File: src/rtl/code_pkg.sv
// Shared definitions for the BCD self-complementing encoder.
// The table is a shifted BCD code: 0..4 add two, 5..9 add four, so
// code(9-d) is always the bitwise inverse of code(d).
package code_pkg;

    localparam int CODE_W = 4;

    localparam logic [CODE_W-1:0] CODE_0 = 4'b0010;
    localparam logic [CODE_W-1:0] CODE_1 = 4'b0011;
    localparam logic [CODE_W-1:0] CODE_2 = 4'b0100;
    localparam logic [CODE_W-1:0] CODE_3 = 4'b0101;
    localparam logic [CODE_W-1:0] CODE_4 = 4'b0110;
    localparam logic [CODE_W-1:0] CODE_5 = 4'b1001;
    localparam logic [CODE_W-1:0] CODE_6 = 4'b1010;
    localparam logic [CODE_W-1:0] CODE_7 = 4'b1011;
    localparam logic [CODE_W-1:0] CODE_8 = 4'b1100;
    localparam logic [CODE_W-1:0] CODE_9 = 4'b1101;

    // A digit is legal BCD when it is 0..9.
    function automatic logic is_legal(input logic [3:0] digit);
        return (digit <= 4'd9);
    endfunction

    // Digit-to-code lookup; illegal digits return zero and are never stored.
    function automatic logic [CODE_W-1:0] encode_digit(input logic [3:0] digit);
        logic [CODE_W-1:0] code;
        case (digit)
            4'd0:    code = CODE_0;
            4'd1:    code = CODE_1;
            4'd2:    code = CODE_2;
            4'd3:    code = CODE_3;
            4'd4:    code = CODE_4;
            4'd5:    code = CODE_5;
            4'd6:    code = CODE_6;
            4'd7:    code = CODE_7;
            4'd8:    code = CODE_8;
            4'd9:    code = CODE_9;
            default: code = '0;
        endcase
        return code;
    endfunction

endpackage

File: src/rtl/code_fifo.sv
// Small synchronous FIFO holding encoded words.
// The head is presented combinationally so a word written on one edge is
// visible right after that edge; the output reads zero while empty.
module code_fifo
    import code_pkg::*;
#(
    parameter int DEPTH = 4,
    parameter int WIDTH = CODE_W
) (
    input  logic                     clk,
    input  logic                     rst_n,
    input  logic                     push,
    input  logic [WIDTH-1:0]         din,
    input  logic                     pop,
    output logic [WIDTH-1:0]         dout,
    output logic                     full,
    output logic                     empty,
    output logic [$clog2(DEPTH):0]   level
);

    localparam int PTR_W = $clog2(DEPTH);
    localparam logic [PTR_W:0] LEVEL_FULL = (PTR_W+1)'(DEPTH);

    logic [WIDTH-1:0] mem [DEPTH];
    logic [PTR_W-1:0] wr_ptr_reg;
    logic [PTR_W-1:0] rd_ptr_reg;
    logic [PTR_W:0]   level_reg;
    logic             push_ok;
    logic             pop_ok;

    assign full    = (level_reg == LEVEL_FULL);
    assign empty   = (level_reg == '0);
    assign level   = level_reg;
    // Writes into a full FIFO and reads from an empty one are ignored here,
    // so callers may hold push/pop high without guarding them.
    assign push_ok = push && !full;
    assign pop_ok  = pop && !empty;
    assign dout    = empty ? '0 : mem[rd_ptr_reg];

    // Storage array: write only, no reset, so it maps onto plain RAM cells.
    always_ff @(posedge clk) begin
        if (push_ok) begin
            mem[wr_ptr_reg] <= din;
        end
    end

    // Pointers and occupancy; pointers wrap naturally since DEPTH is 2^n.
    always_ff @(posedge clk or negedge rst_n) begin
        if (!rst_n) begin
            wr_ptr_reg <= '0;
            rd_ptr_reg <= '0;
            level_reg  <= '0;
        end else begin
            if (push_ok) begin
                wr_ptr_reg <= wr_ptr_reg + PTR_W'(1);
            end
            if (pop_ok) begin
                rd_ptr_reg <= rd_ptr_reg + PTR_W'(1);
            end
            case ({push_ok, pop_ok})
                2'b10:   level_reg <= level_reg + (PTR_W+1)'(1);
                2'b01:   level_reg <= level_reg - (PTR_W+1)'(1);
                default: level_reg <= level_reg;
            endcase
        end
    end

endmodule

File: src/rtl/code_encoder.sv
// BCD digit encoder with an output FIFO.
// Legal digits are encoded on the way into the FIFO; illegal digits are
// accepted, discarded and flagged with a one-cycle err pulse.
module code_encoder
    import code_pkg::*;
#(
    parameter int DEPTH = 4
) (
    input  logic                     clk,
    input  logic                     rst_n,
    input  logic [3:0]               d,
    input  logic                     d_valid,
    output logic                     d_ready,
    output logic [CODE_W-1:0]        C,
    output logic                     c_valid,
    input  logic                     c_ready,
    output logic                     err,
    output logic [$clog2(DEPTH):0]   level
);

    logic              fifo_full;
    logic              fifo_empty;
    logic              accept;
    logic              digit_legal;
    logic              fifo_push;
    logic [CODE_W-1:0] code_word;
    logic              err_reg;

    // Readiness depends only on occupancy, never on the consumer side.
    assign d_ready     = !fifo_full;
    assign accept      = d_valid && d_ready;
    assign digit_legal = is_legal(d);
    assign fifo_push   = accept && digit_legal;
    assign code_word   = encode_digit(d);
    assign c_valid     = !fifo_empty;
    assign err         = err_reg;

    code_fifo #(
        .DEPTH (DEPTH),
        .WIDTH (CODE_W)
    ) u_fifo (
        .clk   (clk),
        .rst_n (rst_n),
        .push  (fifo_push),
        .din   (code_word),
        .pop   (c_ready),
        .dout  (C),
        .full  (fifo_full),
        .empty (fifo_empty),
        .level (level)
    );

    // Flag an accepted illegal digit for exactly the following cycle.
    always_ff @(posedge clk or negedge rst_n) begin
        if (!rst_n) begin
            err_reg <= 1'b0;
        end else begin
            err_reg <= accept && !digit_legal;
        end
    end

endmodule

File: config.mk
export PLATFORM = ihp-sg13g2
export DESIGN_NAME = code_encoder
export DESIGN_NICKNAME = d
export VERILOG_FILES = /design/src/rtl/code_pkg.sv /design/src/rtl/code_fifo.sv /design/src/rtl/code_encoder.sv
export SDC_FILE = /design/constraint.sdc
export NUM_CORES = 1
export LEC_CHECK = 0
export BUFFER_PORTS_ARGS = -buffer_cell sg13g2_buf_2
export CAP_MARGIN = 10
export CORE_MARGIN = 17
export CORE_UTILIZATION = 40
export DETAILED_ROUTE_END_ITERATION = 8
export PLACE_DENSITY_LB_ADDON = 0.25
export REMOVE_ABC_BUFFERS = 1
export SKIP_CTS_REPAIR_TIMING = 1
export SLEW_MARGIN = 20
export SYNTH_ARGS = -nofsm -noshare
export SYNTH_HDL_FRONTEND = slang
export SYNTH_SLANG_ARGS = --single-unit
File: constraint.sdc
create_clock -name clk -period 1 [get_ports clk]
set_input_delay 0.15 -clock clk [delete_from_list [all_inputs] [get_ports clk]]
set_output_delay 0.15 -clock clk [all_outputs]
set_load 0.02 [all_outputs]
# == Word level (Yosys, flattened, before mapping) ==
# Memories as Yosys holds them, arrays and structs flattened.
# Cells that the tools add are included.
# totals
input_bits,8
mem_bits_rw,16
romBits,64
memories,2
register_bits,8
# mem_list
name,words,word_bits,read_ports,rd_clocked_by_memory_dff,write_ports,line,rtl
(name not given),16,4,1,0,0,code_pkg.sv:27,case (digit)
u_fifo.mem,4,4,1,0,1,code_fifo.sv:24,logic [WIDTH-1:0] mem [DEPTH];
# classes
reduce_logical,10
n_eq_ne,3
addsub,4
magnitude_cmp,1
muxes,4
# op_table
cell,count
$pmux 3 s2,1
$logic_and 1x1->1,5
$add 2x1->2 const B,2
$le 4x4->1 const B,1
$mux 4,1
$add 3x1->3 const B,1
$eq 3x3->1 const B,1
$logic_not 1->1,3
$logic_not 3->1,1
$sub 3x1->3 const B,1
$eq 2x1->1 const B,1
$eq 2x2->1 const B,1
$mux 1,2
$reduce_bool 2->1,1

# == Logic depth before layout (Yosys ltp) ==
# Gate-level depths: netlist of run 1.
# depth
word_depth,7
mapped_depth,5

# == Hierarchy ==
# From an unflattened synthesis of run 1, not the netlist that was laid out.
# hier_totals
hier_cells,113
area_unflattened_um2,2340.5
# modules_own_cells
mod,seq_area_each_um2,cells_each,area_per_inst_um2,instances
code_fifo,1126.7,92,2126.5,1
code_encoder,49.0,21,214.1,1

# == Worst setup path before layout of run 1 ==
# No wires, ideal clock.
# synth_timing
path_kind,register to register
start,"register u_fifo.level_reg[0], in the netlist u_fifo.level[0]"
end,memory u_fifo.mem[0][0] (netlist name)
arrival_ns,0.939
synth_period_minus_slack_ns,1.057
slack_ns,-0.057
n_path_buf,0
path_stages_with_launch,5
cell_sequence,dfrbpq_1 nor2_2 a21oi_2 nand4_1 mux2_1
# synth_between
elab_chain_cells,7
# synth_lines
item,line,rtl
start: declaration,code_fifo.sv:27,logic [PTR_W:0] level_reg;
start signal: assignment,code_fifo.sv:61,2'b10: level_reg <= level_reg + (PTR_W+1)'(1);
start signal: assignment,code_fifo.sv:62,2'b01: level_reg <= level_reg - (PTR_W+1)'(1);
start signal: assignment,code_fifo.sv:63,default: level_reg <= level_reg;
$eq 3x3->1 *,code_fifo.sv:31,assign full = (level_reg == LEVEL_FULL);
$logic_not 1->1 *,"code_fifo.sv:36, code_encoder.sv:30",
$logic_and 1x1->1,code_encoder.sv:31,assign accept = d_valid && d_ready;
$logic_and 1x1->1,code_encoder.sv:33,assign fifo_push = accept && digit_legal;
$logic_and 1x1->1 *,code_fifo.sv:36,assign push_ok = push && !full;
$mux 1 *,code_fifo.sv:42,if (push_ok) begin
$mux 1 (not written as such) *,code_fifo.sv:43,mem[wr_ptr_reg] <= din;
end: declaration,code_fifo.sv:24,
# Mark *: on every way between the ends. The rest lies on a longest branch, timed or not.

# == Final worst setup path of run 1 ==
# layout_timing
start,register u_fifo.rd_ptr_reg[0]
end,output C[2]
# layout_between
elab_chain_cells,2
# layout_lines
item,line,rtl
start: declaration,code_fifo.sv:26,logic [PTR_W-1:0] rd_ptr_reg;
start signal: assignment,code_fifo.sv:58,rd_ptr_reg <= rd_ptr_reg + PTR_W'(1);
$mem_v2 4x4,-,
$mux 4,code_fifo.sv:38,assign dout = empty ? '0 : mem[rd_ptr_reg];
end: declaration,code_encoder.sv:14,"output logic [CODE_W-1:0] C,"
# Every way passes these cells.

==> results of run 1 <==
==> report_power, final <==
part,switching (W),total [W],internal [W]
clock,0.000193,0.000377,0.000184
combinational,0.000544,0.00143,0.000885
sequential,0.000197,0.00210,0.00190
total,0.000934,0.00391,0.00297
==> worst paths after layout <==
| kind | endpoint | slack (ns) |
|---|---|---|
| max in group asynchronous | u_fifo.rd_ptr_reg[1] | 0.76 |
| min in group asynchronous | err | 0.22 |
| setup / recovery | C[2] | -0.02 |
| hold / removal | u_fifo.rd_ptr_reg[1] | 0.17 |
| setup reg to reg | u_fifo.mem[3][2] | 0.07 |
| hold reg to reg | u_fifo.mem[3][3] | 0.32 |
==> cells in the mapped netlist (2+ instances only) <==
cell      number
and2_1         4
nand4_1        4
nand3_1        3
a21oi_1        3
nor2b_1        2
buf_1          2
o21ai_1        7
nor2_1         2
nand2_1        5
a221oi_1       2
dfrbpq_1      24
mux4_1         4
mux2_1        17
and3_1         2
xnor2_1        6
inv_1          8
==> routing by layer <==
metal   global-route usage (%)  vias to the layer above  part of all wire (%)
Metal5                       0                        -                     0
Metal4                       0                        0                   1.1
Metal3                    6.82                        9                    40
Metal2                    12.3                      359                    59
Metal1                       -                      469                     -
==> stage by stage <==
stage	TNS (ns)	utilization, %
after floorplan	-0.951	-
after detailed placement	0	47.9
after CTS	-0.292	49.3
after global placement	0	47.9
final	-0.0510	51.1
after global routing	-0.252	51.1
==> final cells by class <==
cell class                      count  area share (%)
Sequential cell                    24            43.7
Timing Repair Buffer               34            13.5
Inverter                            8            1.62
Tie cell                           16            4.31
Multi-Input combinational cell     65            34.2
Clock buffer                        5            2.69
==> critical path: stages, from the launching register on <==
cell      delay [ns]
dfrbpq_2        0.21
buf_8           0.08
mux4_1          0.21
and2_2          0.10
buf_8           0.08
==> kinds of logic after synthesis <==
family                 after synthesis  synth area share, %
other                                1                0.334
AO/OA/AOI/OAI                       13                 6.17
buffers and inverters               11                 3.34
multiplexers                        21                 21.2
XOR/XNOR                             6                 4.00
flip-flops                          24                 54.0
AND/OR/NAND/NOR                     25                 10.9
==> results.txt, run 1 <==
status: finished with violations
failing checks: setup timing
H-tree depth: 2
worst-case clock skew: 0.00320 ns
initial antenna violation count: 0
via count: 837
Final min period: 1.02 ns
Synth area leader: dfrbpq_1
post-synthesis register bit count: 24
relative max-transition margin: 91.8%
Synth warnings: 1
Die Ht: 108 µm
worst slew pin tran: 0.204 ns
Max Root-Sink Buffers: 2
max-fanout violation count: 0
Crit Path Category: reg -> out
count of final hold-check violations: 0
FILL cells: 314
CP startpoint: u_fifo.rd_ptr_reg[0]
worst skew pair latency: 0.19 ns
Worst Hold Launch: c_ready
Area contributors post-synth: dfrbpq_1 54%, mux2_1 14%, mux4_1 7.0%
critical path capture point type: primary output
final instance area: 2700 µm²
Gate Count Post-Synth: 101
Yosys top cell area share: 54.0%
syn avg cell area: 21.5 µm²
DP Area: 2530 µm²
max reg flops: 16
dpl ws: 0.0257 ns
share of layout cells above drive strength 1: 22.4%
cts bufs inserted: 5
first-pass GRT wire length: 5.54 mm
tapcell count: 0
DR WL/cell: 23.6 µm
post-synthesis sequential area ratio: 54.0%
Max VDD drop: 6.53 mV
DR iter-0 viols: 62
GPL Wtd Cong: 0.436
WL Metal3: 1.44 mm
final number of max-transition violations: 0
commonest non-fill, non-tap cell in the layout: dfrbpq_1
# nets final: 162
Metal4 WL: 39 µm
setup ws final: -0.0181 ns
arrival time of the worst setup path: 0.87 ns
dpl cells: 144
Inserted Diodes: 0
# IOs: 18
TritonCTS clock tree: done
Distinct cells, synth: 22
CTS Sinks: 24
die area: 11600 µm²
Routed Antenna Nets: 0
RSZ-0062 raised after global routing: yes
total track usage: 4.61%
main flop type after synthesis: dfrbpq_1
# DRC: 0
crit path max fanout: 3
Metal2 Wirelength: 2.11 mm
Finished Layout Cells: 152
Critical Path RT: 0.85 ns
Hold Path Class: in -> reg
P_leak: 173 nW
Pwr Density: 1450 nW/µm²
vias in the first global route: 894
Worst Hold Depth: 3
HPWL Detailed: 2.80 mm
max cap viols: 0
most frequent cells in the layout: 23 x dfrbpq_1, 20 x buf_2, 17 x mux2_1
final setup vio count: 4
Multi-input gate area: 922 µm²
IO buf count: 17
vias per inst: 5.51
Cell Area, Synth: 2180 µm²
worst reg-to-reg path cell count: 5
Max Freq: 982 MHz
DR pass1 iterations: 4
CTS clk-pin slew, worst paths: 0.04 ns
total power: 0.00391 W
synth-to-layout area growth: 23.9%
crit path launch type: register
core area: 5270 µm²
Starting Density: 41.2%
Die Wd: 108 µm
Clock Tree Root: buf_4
pin count of the biggest net entering global routing: 9
gr ovfl total: 0
register area: 1180 µm²
R2R Path Start: u_fifo.level[0]
Worst Hold Slack: 0.172 ns
FP Rows: 19
Routed WL: 3.59 mm
ratio of final minimum period to clock period: 102%
No activity file was read; power rests on OpenSTA's default activity.
==> run 2: changes to the inputs <==
--- a/config.mk
+++ b/config.mk
@@ -7,7 +7,9 @@
 export LEC_CHECK = 0
 export BUFFER_PORTS_ARGS = -buffer_cell sg13g2_buf_2
 export CAP_MARGIN = 10
-export CORE_MARGIN = 17
+export CELL_PAD_IN_SITES_DETAIL_PLACEMENT = 1
+export CELL_PAD_IN_SITES_GLOBAL_PLACEMENT = 1
+export CORE_MARGIN = 35
 export CORE_UTILIZATION = 40
 export DETAILED_ROUTE_END_ITERATION = 8
 export PLACE_DENSITY_LB_ADDON = 0.25
==> results.txt, run 2 (synthesized netlist as in run 1, its figures left out) <==
Endpoint, Worst Hold: u_fifo.rd_ptr_reg[1]
Routed Antenna Nets: 0 (unchanged)
setup tns final: -0.0218 ns (+0.0292 ns)
max cap viols: 0 (unchanged)
Worst Hold Launch: c_ready
DR iter-0 viols: 43 (-31%)
Metal4 WL: 53 µm (+36%)
Pwr Density: 1450 nW/µm² (+0.11%)
GPL Wtd Cong: 0.479 (+10%)
dpl ws: 0.00993 ns (-0.0158 ns)
Routed WL: 4.10 mm (+14%)
gr ovfl total: 0 (unchanged)
Metal2 Wirelength: 2.34 mm (+11%)
R2R Path Start: u_fifo.level[0]
r2r setup slk: 0.08 ns (about the same)
sequential share of power: 54.4% (+0.7 points)
setup ws final: -0.0183 ns (-0.000261 ns)
status: finished with violations
Clock Tree Root: buf_4
crit path launch type: register
# nets final: 161 (-0.62%)
vias per inst: 5.52 (+0.30%)
FF-to-FF End: u_fifo.mem[0][0]
FP Rows: 18 (-1)
Max VDD drop: 6.55 mV (+0.30%)
critical path capture point type: primary output
tapcell count: 0 (unchanged)
crit path max fanout: 6 (+3)
commonest non-fill, non-tap cell in the layout: dfrbpq_1
initial antenna violation count: 0 (unchanged)
Critical Path RT: 0.85 ns (about the same)
core area: 5000 µm² (-5.3%)
CTS Sinks: 24 (unchanged)
DR pass1 iterations: 4 (unchanged)
max-fanout violation count: 0 (unchanged)
first-pass GRT wire length: 6.16 mm (+11%)
Hold Path Class: in -> reg
pin count of the biggest net entering global routing: 9 (unchanged)
Max Freq: 982 MHz (about the same)
Starting Density: 43.5% (+2.3 points)
Final min period: 1.02 ns (+0.000261 ns)
P_int: 0.00294 W (-1.0%)
Worst Hold Slack: 0.174 ns (+0.00163 ns)
final setup vio count: 2 (-2)
worst-case clock skew: 0.00316 ns (-0.0000468 ns)
synth-to-layout area growth: 22.9%
DR WL/cell: 27.2 µm (+15%)
switching power: 0.000937 W (+0.35%)
worst skew pair latency: 0.19 ns (about the same)
Inserted Diodes: 0 (unchanged)
final number of max-transition violations: 0 (unchanged)
via count: 834 (-0.36%)
WL Metal3: 1.71 mm (+19%)
worst slew pin tran: 0.234 ns (+0.0293 ns)
CTS clk-pin slew, worst paths: 0.04 ns (about the same)
Max Root-Sink Buffers: 2 (unchanged)
die area: 20700 µm² (+78%)
# DRC: 0 (unchanged)
max reg flops: 16 (unchanged)
H-tree depth: 2 (unchanged)
relative max-transition margin: 90.7% (-1.2 points)
clock network fraction of design power: 9.7% (about the same)
IO buf count: 17 (unchanged)
Worst Hold Depth: 3 (unchanged)
P_leak: 148 nW (-15%)
ratio of final minimum period to clock period: 102% (about the same)
TritonCTS clock tree: done
share of layout cells above drive strength 1: 22.5% (+0.15 points)
Comb pwr share: 35.9% (-0.7 points)
most frequent cells in the layout: 21 x dfrbpq_1, 20 x buf_2, 17 x mux2_1
FILL cells: 323 (+2.9%)
arrival time of the worst setup path: 0.87 ns (about the same)
total track usage: 2.78% (-1.8 points)
HPWL Detailed: 3.27 mm (+17%)
Crit Path Category: reg -> out
worst reg-to-reg path cell count: 5 (unchanged)
cts bufs inserted: 5 (unchanged)
count of final hold-check violations: 0 (unchanged)
switch share: 24.2% (+0.25 points)
# IOs: 18 (unchanged)
failing checks: setup timing
Die Ht: 144 µm (+33%)
vias in the first global route: 886 (-0.89%)
RSZ-0062 raised after global routing: yes
Die Wd: 144 µm (+33%)
[run 2: cell count changes in the layout (fill, tap and decap cells not counted), sizes merged]
cell,before,now
buf,39,38
[run 2: final cells by class]
type	instances	area, µm²	share of cell area (%)
Timing Repair Buffer	33	341	12.8
Multi-Input combinational cell	65	920	34.4
Sequential cell	24	1180	44.2
Clock buffer	5	72.6	2.71
Tie cell	16	116	4.34
Inverter	8	43.5	1.63
[run 2: per-layer routing]
metal / share of wire [%] / track usage (%)
Metal3: 42 / 4.43
Metal2: 57 / 6.96
Metal4: 1.3 / 0
Metal5: 0 / 0
[run 2: power groups by stage]
stage               logic, W  clock network [W]  registers, W
floorplan           0.000762                  0       0.00213
global placement     0.00123                  0       0.00211
detailed placement   0.00124                  0       0.00212
CTS                  0.00125           0.000387       0.00211
global route         0.00151           0.000417       0.00215
finish               0.00139           0.000376       0.00211
[run 2: how the worst max path moves through the flow]
stage,startpoint,end,slack [ns],cells after the start
global placement,u_fifo.level[0],u_fifo.mem[3][0],0.04,5
global route,u_fifo.level[2],C[1],-0.06,4
CTS,u_fifo.level[0],C[3],-0.07,4
floorplan,u_fifo.level[0],u_fifo.mem[0][0],-0.06,4
finish,u_fifo.rd_ptr_reg[0],C[0],-0.02,4
detailed placement,d[2],u_fifo.mem[1][2],0.01,6
[run 2: worst max-delay path: stages, from the launching register on]
cell and delay (ns):
dfrbpq_2 0.19, buf_8 0.09, mux4_1 0.22, and2_1 0.10
buf_8 0.08
[run 2: metrics by stage]
| step | area (µm²) | util [%] | total power (W) | std cells |
|---|---|---|---|---|
| finish | 2670 | 53.5 | 0.00388 | 151 |
| CTS | 2600 | 52.0 | 0.00374 | 147 |
| detailed placement | 2520 | 50.5 | 0.00337 | 142 |
| global route | 2670 | 53.5 | 0.00408 | 151 |
| floorplan | 2260 | - | 0.00289 | 113 |
| global placement | 2520 | 50.5 | 0.00334 | 142 |
==> run 3: changes to the inputs <==
--- a/config.mk
+++ b/config.mk
@@ -14,8 +14,10 @@
 export DETAILED_ROUTE_END_ITERATION = 8
 export PLACE_DENSITY_LB_ADDON = 0.25
 export REMOVE_ABC_BUFFERS = 1
+export SETUP_SLACK_MARGIN = 0.3
 export SKIP_CTS_REPAIR_TIMING = 1
 export SLEW_MARGIN = 20
 export SYNTH_ARGS = -nofsm -noshare
 export SYNTH_HDL_FRONTEND = slang
+export SYNTH_HIERARCHICAL = 1
 export SYNTH_SLANG_ARGS = --single-unit
==> results.txt, run 3 <==
gr ovfl total: 0 (unchanged)
DP Area: 2700 µm² (+6.9%)
# IOs: 18 (unchanged)
ratio of final minimum period to clock period: 110% (+8.3 points)
max-fanout violation count: 0 (unchanged)
initial antenna violation count: 0 (unchanged)
most frequent cells in the layout: 22 x buf_2, 20 x dfrbpq_1, 17 x mux2_1
Starting Density: 42.7% (-0.84 points)
failing checks: setup timing
crit path launch type: register
total track usage: 2.80% (+0.021 points)
Clock Tree Root: buf_4
Top Metal Used: Metal4
FILL cells: 358 (+11%)
TritonCTS clock tree: done
Max VDD drop: 5.87 mV (-11%)
status: finished with violations
final setup vio count: 25 (+23)
worst slew pin tran: 0.187 ns (-0.0467 ns)
arrival time of the worst setup path: 1.18 ns (+0.31 ns)
count of final hold-check violations: 0 (unchanged)
dpl ws: -0.146 ns (-0.156 ns)
via count: 938 (+12%)
# nets final: 184 (+14%)
Cell Area, Synth: 2340 µm² (+7.6%)
Die Ht: 146 µm (+1.9%)
Max Root-Sink Buffers: 2 (unchanged)
top-count cell post-synth: dfrbpq_1
final instance area: 2960 µm² (+11%)
commonest non-fill, non-tap cell in the layout: buf_2
WL Metal3: 1.96 mm (+14%)
post-synthesis sequential area ratio: 50.2% (-3.8 points)
relative max-transition margin: 92.5% (+1.9 points)
Die Wd: 146 µm (+1.9%)
Inserted Diodes: 0 (unchanged)
DR iter-0 viols: 40 (-7.0%)
max reg flops: 16 (unchanged)
worst-case clock skew: 0.00199 ns (-0.00117 ns)
core area: 5480 µm² (+9.7%)
register area: 1180 µm² (+0.15%)
Final min period: 1.10 ns (+0.0833 ns)
DR WL/cell: 24.8 µm (-8.9%)
RSZ-0062 raised after global routing: yes
Yosys top cell area share: 50.2% (-3.8 points)
max cap viols: 0 (unchanged)
Metal4 WL: 11 µm (-79%)
share of layout cells above drive strength 1: 29.3% (+6.8 points)
Gate Count Post-Synth: 113 (+12%)
main flop type after synthesis: dfrbpq_1
Crit Path Category: reg -> reg
synth-to-layout area growth: 26.3%
cts bufs inserted: 5 (unchanged)
Routed WL: 4.31 mm (+5.0%)
H-tree depth: 2 (unchanged)
DR pass1 iterations: 4 (unchanged)
vias per inst: 5.39 (-2.4%)
crit path max fanout: 3 (-3)
P_leak: 160 nW (+8.4%)
top post-synthesis cells by count: 24 x dfrbpq_1, 17 x mux2_1, 8 x nor2b_1, 8 x o21ai_1
Multi-input gate area: 1040 µm² (+13%)
vias in the first global route: 1049 (+18%)
final number of max-transition violations: 0 (unchanged)
GPL Wtd Cong: 0.504 (+5.2%)
Pwr Density: 1340 nW/µm² (-7.9%)
post-synthesis register bit count: 24 (unchanged)
syn avg cell area: 20.7 µm² (-3.8%)
IO buf count: 17 (unchanged)
setup tns final: -1.49 ns (-1.47 ns)
Max Freq: 908 MHz (-7.6%)
Metal2 Wirelength: 2.34 mm (about the same)
Synth area leader: dfrbpq_1
# DRC: 0 (unchanged)
Hold Path Class: in -> reg
HPWL Detailed: 3.50 mm (+6.8%)
CTS clk-pin slew, worst paths: 0.04 ns (about the same)
Synth warnings: 4 (+3)
Distinct cells, synth: 29 (+32%)
pin count of the biggest net entering global routing: 9 (unchanged)
CTS Sinks: 24 (unchanged)
first-pass GRT wire length: 6.81 mm (+11%)
worst skew pair latency: 0.19 ns (about the same)
Routed Antenna Nets: 0 (unchanged)
Critical Path RT: 1.07 ns (+0.22 ns)
setup ws final: -0.102 ns (-0.0833 ns)
FP Rows: 19 (+1)
die area: 21500 µm² (+3.9%)
Area contributors post-synth: dfrbpq_1 50%, mux2_1 13%, mux4_1 6.5%
critical path capture point type: register
tapcell count: 0 (unchanged)
run 3: changes by cell type after synthesis, moves of 2 or more:
cell,previous run,this run
a221oi_1,2,0
and2_1,4,1
inv_1,8,4
nand2b_1,0,6
nand4_1,4,0
nor2_1,2,5
nor2b_1,2,8
nor3_1,0,3
nor3_2,0,3
xnor2_1,6,3
run 3: final cells by class:
cell class	count	area share [%]
sequential	24	40.0
timing repair buffer	46	17.2
inverter	5	1.29
multi-input combinational	78	35.1
clock buffer	5	2.46
tie	16	3.93
run 3: through the flow:
stage               cells  total power, W  hold WS [ns]  utilization, %
global placement      164         0.00332         0.285            49.2
finish                174         0.00395         0.111            53.9
detailed placement    164         0.00337         0.290            49.2
floorplan             123         0.00289         0.237               -
CTS                   169         0.00376         0.107            50.5
global route          174         0.00416         0.105            53.9
run 3: critical path, stage by stage (launching register included):
cell,delay (ns)
dfrbpq_2,0.20
nor2_2,0.04
nand2_2,0.05
inv_4,0.03
inv_4,0.02
and3_1,0.13
nor2b_2,0.12
nand3_1,0.13
buf_2,0.12
mux2_1,0.13
run 3: final timing paths:
| kind | from | slack (ns) | cells after the start | endpoint |
|---|---|---|---|---|
| max reg2reg | u_fifo/level[1] | -0.10 | 9 | u_fifo/mem[0][1] |
| min | d_valid | 0.11 | 3 | err |
| min reg2reg | u_fifo/wr_ptr_reg[0] | 0.32 | 1 | u_fifo/wr_ptr_reg[0] |
| max | u_fifo/level[1] | -0.10 | 9 | u_fifo/mem[0][1] |
| max in group asynchronous | rst_n | 0.76 | 1 | u_fifo/rd_ptr_reg[1] |
| min in group asynchronous | rst_n | 0.22 | 1 | u_fifo/level[1] |
run 3: cells by family after synthesis:
logic type / after synthesis / synth area share [%]
and+or+nand+nor: 41 / 17.0
DFF: 24 / 50.2
muxes: 21 / 19.7
AOI/OAI and AO/OA: 13 / 5.27
buffers and inverters: 10 / 5.66
xor gates and xnor gates: 3 / 1.86
other: 1 / 0.310
run 3: report_power, final:
group	internal [W]	switching [W]	total [W]
Clock	0.000184	0.000193	0.000378
Sequential	0.00190	0.000211	0.00211
Combinational	0.000926	0.000534	0.00146
run 3: metal layers:
layer | vias up | global-route usage (%)
Metal1 | 523 | -
Metal2 | 411 | 6.72
Metal3 | 4 | 4.68
Metal4 | 0 | 0
Metal5 | - | 0
